<file path="src/rtl/counter_seek_ctrl.sv">
// rtl/counter_seek_ctrl.sv - shortest-path seek sequencer driving a modulo-N up/down counter
// Optional abort input is enabled by defining COUNTER_SEEK_ABORT_EN.
module counter_seek_ctrl #(
  parameter int X        = 2,
  parameter int N        = 3,
  parameter int STEP_DIV = 4
) (
  input  logic         clk,
  input  logic         reset_n,
  input  logic         req_valid,
  input  logic [X-1:0] req_target,
  output logic         req_ready,
  input  logic [X-1:0] cur_count,
  output logic         cnt_enable,
  output logic         cnt_updown,
  output logic         busy,
  output logic         done,
  output logic         err
`ifdef COUNTER_SEEK_ABORT_EN
  ,
  input  logic         abort
`endif
);

  localparam int SW = (STEP_DIV > 1) ? $clog2(STEP_DIV) : 1;
  localparam int SL = STEP_DIV - 1;
  localparam logic [X:0]    NW          = N[X:0];
  localparam logic [SW-1:0] SETTLE_LAST = SL[SW-1:0];

  typedef enum logic [2:0] {S_IDLE, S_PLAN, S_STEP, S_WAIT, S_DONE} state_t;

  state_t        state_q, state_d;
  logic [X-1:0]  tgt_q, tgt_d;
  logic [X:0]    step_q, step_d;
  logic [SW-1:0] settle_q, settle_d;
  logic          dir_q, dir_d;
  logic          en_q, done_q, err_q, err_d;
  logic [X:0]    up_dist, down_dist;
  logic          abort_hit;

`ifdef COUNTER_SEEK_ABORT_EN
  assign abort_hit = abort;
`else
  assign abort_hit = 1'b0;
`endif

  // Distance going up around the ring; the down distance is its complement to N.
  always_comb begin
    if (tgt_q >= cur_count)
      up_dist = {1'b0, tgt_q} - {1'b0, cur_count};
    else
      up_dist = {1'b0, tgt_q} + NW - {1'b0, cur_count};
    down_dist = NW - up_dist;
  end

  always_comb begin
    state_d  = state_q;
    tgt_d    = tgt_q;
    step_d   = step_q;
    settle_d = settle_q;
    dir_d    = dir_q;
    err_d    = 1'b0;
    unique case (state_q)
      S_IDLE: begin
        if (req_valid) begin
          if ({1'b0, req_target} >= NW) begin
            err_d = 1'b1;
          end else begin
            tgt_d   = req_target;
            state_d = S_PLAN;
          end
        end
      end
      S_PLAN: begin
        step_d = '0;
        if (up_dist == '0) begin
          state_d = S_DONE;
        end else begin
          dir_d   = (up_dist > down_dist);
          state_d = S_STEP;
        end
      end
      S_STEP: begin
        step_d   = step_q + 1'b1;
        settle_d = '0;
        state_d  = S_WAIT;
      end
      S_WAIT: begin
        settle_d = settle_q + 1'b1;
        if (settle_q == SETTLE_LAST) begin
          if (cur_count == tgt_q) begin
            state_d = S_DONE;
          end else if (step_q == NW) begin
            // N steps without reaching the target: the counter is not following
            err_d   = 1'b1;
            state_d = S_IDLE;
          end else begin
            state_d = S_STEP;
          end
        end
      end
      S_DONE:  state_d = S_IDLE;
      default: state_d = S_IDLE;
    endcase
    if (abort_hit && (state_q == S_PLAN || state_q == S_STEP || state_q == S_WAIT)) begin
      state_d = S_IDLE;
      err_d   = 1'b0;
    end
  end

  always_ff @(posedge clk or negedge reset_n) begin
    if (!reset_n) begin
      state_q  <= S_IDLE;
      tgt_q    <= '0;
      step_q   <= '0;
      settle_q <= '0;
      dir_q    <= 1'b0;
      en_q     <= 1'b0;
      done_q   <= 1'b0;
      err_q    <= 1'b0;
    end else begin
      state_q  <= state_d;
      tgt_q    <= tgt_d;
      step_q   <= step_d;
      settle_q <= settle_d;
      dir_q    <= dir_d;
      en_q     <= (state_d == S_STEP);
      done_q   <= (state_d == S_DONE);
      err_q    <= err_d;
    end
  end

  assign req_ready  = (state_q == S_IDLE);
  assign busy       = (state_q != S_IDLE);
  assign cnt_enable = en_q;
  assign cnt_updown = dir_q;
  assign done       = done_q;
  assign err        = err_q;

endmodule

</file>
<file path="config.mk">
export PLATFORM = ihp-sg13g2
export DESIGN_NAME = counter_seek_ctrl
export DESIGN_NICKNAME = d
export VERILOG_FILES = /design/src/rtl/counter_seek_ctrl.sv
export SDC_FILE = /design/constraint.sdc
export NUM_CORES = 1
export LEC_CHECK = 0
export ABC_AREA = 0
export BUFFER_PORTS_ARGS = -buffer_cell sg13g2_buf_4
export CORE_AREA = 35 35 98 101
export CTS_CLUSTER_SIZE = 5
export DETAILED_ROUTE_END_ITERATION = 16
export DIE_AREA = 0 0 133 136
export GPL_TIMING_DRIVEN = 0
export SYNTH_ARGS = -nofsm -noshare
export SYNTH_HDL_FRONTEND = slang
export SYNTH_SLANG_ARGS = --single-unit
</file>
<file path="constraint.sdc">
create_clock -name clk -period 1.3 [get_ports clk]
set_input_delay 0.065 -clock clk [delete_from_list [all_inputs] [get_ports clk]]
set_output_delay 0.065 -clock clk [all_outputs]
set_load 0.03 [all_outputs]
</file>
-- After elaboration in Yosys (flattened, before gate mapping)
Cells that the tools add are included.
- bitwise logic cells: 2
- muxes and demuxes: 16
- equal/unequal tests: 8
- add/subtract/negate cells: 6
- reduce and logical (&&, ||, !) cells: 7
- $lt $le $gt $ge: 3
- operators with widths (kind ; number):
    $mux W3 ; 6
    $eq A3 B2 Y1 const B ; 4
    $pmux W3 S4 ; 1
    $logic_not A3 Y1 ; 2
    $pmux W3 S2 ; 1
    $mux W1 ; 5
    $pmux W2 S2 ; 1
    $reduce_bool A2 Y1 ; 2
    $add A2 B2 Y3 const B ; 1
    $add A3 B1 Y3 const B ; 1
    $eq A3 B1 Y1 const B ; 1
    $eq A3 B3 Y1 const B ; 1
    $gt A3 B3 Y1 ; 1
    $reduce_and A3 Y1 ; 1
    $reduce_bool A3 Y1 ; 1
    $sub A2 B2 Y3 ; 1
    $sub A2 B3 Y3 const A ; 1
    $sub A3 B2 Y3 ; 1
    $add A2 B1 Y2 const B ; 1
    $eq A2 B2 Y1 ; 1
    $eq A2 B2 Y1 const B ; 1
    $ge A2 B2 Y1 ; 1
    $ge A2 B2 Y1 const B ; 1
    $mux W2 ; 1
    other kinds (3) ; 4
- word-level logic and storage cells: 50
- bits in registers: 14
- input bits: 7
- output and inout bits: 6

-- Logic depth before layout (Yosys ltp)
- depth after elaboration: 7
- depth in mapped cells: 5
- gate-level depth less buffers: 4

-- Worst setup path after synthesis
Ideal clock, no wire load.
- kind: register to register
- from: reg done (netlist name)
- to: reg tgt_q[1]
- path buffers: 0
- period minus slack after synthesis: 0.990 ns
- data arrival time: 0.868 ns
- setup time: 0.122 ns
- data required time: 1.178 ns
- slack: 0.310 ns
- cell stages (with the launch flop): 5
- path through: dfrbpq_1 nor3_2 nand2_2 or2_1 a21oi_1
- RTL lines (item ; RTL line ; source):
    end signal: assignment ; 123 ; tgt_q <= tgt_d;
    end: declaration ; 33 ; logic [X-1:0] tgt_q, tgt_d;

-- Worst setup path in the final report
- from: reg state_q[0]
- to: reg dir_q (netlist: cnt_updown)
- cells in the longest elaborated chain, start to end: 2
- RTL lines (item ; RTL line ; source):
    start: declaration ; 32 ; state_t state_q, state_d;
    start signal: assignment ; 122 ; state_q <= state_d;
    $eq A3 B1 Y1 ; 63 ; unique case (state_q)
    $reduce_and A2 Y1 (no source line) ; n/a ;
    end signal: assignment ; 126 ; dir_q <= dir_d;
    end: declaration ; 36 ; logic dir_q, dir_d;
No other way between the ends.
A chain may end at the register's enable or synchronous reset.

==> results by group <==
Global routing
  – GRT Total Usage: 0.01887
  – Vias in the first global route: 609
  – Largest net degree at the start of global routing: 9
  – Global-route wire length before repair: 3722 um
  – Grt ovf: 0
  – Initial antenna violation count: 0

Synth
  – Post-Syn Area: 0.001315 mm2
  – Yosys warns: 1
  – Area leader, netlist: dfrbpq_1
  – Mean Syn Cell Area: 15.30 um2
  – Synth top area share: 0.4842
  – Gate Count Post-Synth: 86
  – Seq cells post-synth: 13
  – Unique masters post-synth: 22
  – Synth area leaders: dfrbpq_1 48%, o21ai_1 7.6%, nand2_1 4.4%, nand3_1 4.1%, a22oi_1 4.1%
  – Synthesized net count: 93
  – Seq/Total Area, Yosys: 0.4842

STA
  – Fmax: 1079 MHz
  – Slew margin rel.: 0.9122
  – Period utilization: 0.7131
  – Min Tclk post-route: 0.9270 ns
  – Fin Setup TNS: 0 ns
  – Final hold vios: 0
  – Pins Over Slew Limit: 0
  – Slew @ Worst Pin: 0.2201 ns
  – Max-fanout violation count: 0
  – Final setup vio count: 0
  – RSZ-0062 raised after global routing: false
  – Clock skew: 0.006516 ns

Clocking
  – CTS resizes: 0
  – Clock Sinks: 13
  – CTS tree: done
  – CTS Buf Count: 3
  – Clock Pin Slew Worst Setup and Hold Paths: 0.08 ns
  – Setup bufs post-CTS: 0
  – H-tree Lvls: 1
  – Hold Buf Count CTS: 0
  – Clock latency on the worst-skew pair: 0.17 ns
  – Worst-case clock buffer depth: 2
  – Clk root buf: buf_2

Drt
  – Initial drt markers: 19
  – Drt total wl: 2366 um
  – Post-route ant nets: 0
  – Vias/cell: 5.886
  – DR WL/cell: 22.53 um
  – Pre-antenna DRT Iters: 4
  – Drt drc: 0
  – Vias: 618

Critical path
  – Worst R2R End: cnt_updown
  – Slowest stage delay, CP: 0.23 ns
  – Critical Path Source Type: register
  – Worst-path fanout max: 8
  – CP endpoint kind: register
  – R2r worst-path depth: 5
  – CP Class: register to register
  – R2R setup slack: 0.37 ns
  – Required time worst endpoint: 1.37 ns
  – Crit-path cells: buf_2 -> buf_1 -> nand3_1 -> a21oi_1 -> a21o_1
  – CP max-delay cell: dfrbpq_1
  – Worst reg2reg path startpoint: state_q[0]
  – Arrival time at the worst endpoint: 1.00 ns

Power
  – Total power: 1.470 mW
  – Pleak: 148.1 nW
  – Power Density: 952.2 mW/mm2
  – Worst VDD drop: 6.725 mV

Die
  – Die Y: 136 um
  – Ports: 13
  – Die area: 0.01809 mm2
  – Well tap count: 0
  – Starting Density: 0.3459
  – Core box area: 0.003803 mm2
  – Die Width: 133 um
  – # rows: 16

Final layout
  – Core Util, Final: 0.4060
  – Fin nets: 113
  – Layout cell share with drive strength beyond 1: 0.1905
  – ANT cells: 0
  – P&R area growth vs syn: 17.38%

Place
  – Global placer's final weighted congestion: 0.4713
  – Hpwl dp: 1935 um
  – Port Buffers: 12

Worst hold path
  – Hold EP: err
  – Hold Path Origin: req_valid
  – Hold depth: 3
  – HP Class: primary input to register

Outcome
  – Status: complete, no violations

Flow run
  – Max_cap viols: 0
-- placed cells by master, fill, tap and decap left out --
cell type   n
buf_4      12
and2_1      2
inv_1       8
nand3_1     6
a21o_1      2
mux2_1      2
o21ai_1    11
nand2_1     8
nor2b_1     4
dfrbpq_1   13
nor3_2      1
buf_1       3
buf_2       4
xnor2_1     2
nor2_1      7
or2_1       1
and3_1      1
a22oi_1     5
nand2b_1    4
nand2_2     1
nor3_1      2
nand3b_1    1
a21oi_1     3
nor2b_2     2
-- synthesized netlist by cell type (all sizes together) --
library cell,n
a21o,2
a21oi,3
a22oi,5
and2,2
and3,1
buf,1
dfrbpq,13
inv,7
mux2,2
nand2,9
nand2b,4
nand3,6
nand3b,1
nor2,7
nor2b,6
nor3,3
o21ai,11
or2,1
xnor2,2
-- sequential cells by signal, indices dropped and copies added (netlist names) --
| register | count |
|---|---|
| settle_q | 2 |
| done | 1 |
| cnt_updown | 1 |
| tgt_q | 2 |
| step_q | 3 |
| err | 1 |
| state_q | 2 |
| cnt_enable | 1 |
-- metrics by stage --
step	std cells	hold slack (ns)	setup WS, ns	area, um2
after floorplan	86	0.1618	0.3097	1315
after global placement	98	0.2462	0.4210	1490
after detailed placement	101	0.2510	0.3961	1511
after CTS	105	0.06021	0.3578	1544
after global routing	105	0.05079	0.3021	1544
final	105	0.06767	0.3730	1544
-- how the worst max path moves through the flow --
stage	start	endpoint	slack, ns	cells past startpoint
6_report	state_q[0]	cnt_updown	0.37	5
5_1_grt	state_q[0]	cnt_updown	0.30	5
4_1_cts	state_q[0]	cnt_updown	0.36	5
3_5_place_dp	state_q[0]	cnt_updown	0.40	5
3_3_place_gp	state_q[1]	cnt_enable	0.42	4
2_1_floorplan	done	tgt_q[1]	0.31	4
-- where the power goes --
part	internal (mW)	total (mW)	switching, mW
clock	0.0488	0.130	0.0811
sequential	0.750	0.850	0.100
combinational	0.235	0.491	0.256
-- critical path: cells and delay by family (launching register included) --
kind | cells | cell delay [ns]
buffers and inverters | 2 | 0.25
flip-flops | 1 | 0.23
AO/OA/AOI/OAI | 2 | 0.17
AND/OR/NAND/NOR | 1 | 0.16
-- layer usage --
metal   GRT usage  vias to the layer above  wire length (um)
Metal1          -                      341                 -
Metal2    0.04589                      272              1282
Metal3    0.03127                        5              1070
Metal4          0                        0                13
Metal5          0                        -                 0
-- layout make-up --
cell class,instances,area (um2)
buffer,1,9.072
clock buffer,3,27.22
clock inverter,1,5.443
fill,244,2259
inverter,7,38.10
multi-input combinational,65,631.4
sequential,13,636.9
timing repair buffer,15,196.0
-- cell families after synthesis --
family,synth area share
buffers and inverters,0.03587
flip-flops,0.4842
XOR/XNOR,0.02207
AND/OR/NAND/NOR,0.2731
AO/OA/AOI/OAI,0.1571
multiplexers,0.02759
(Power assumes the default switching activity.)
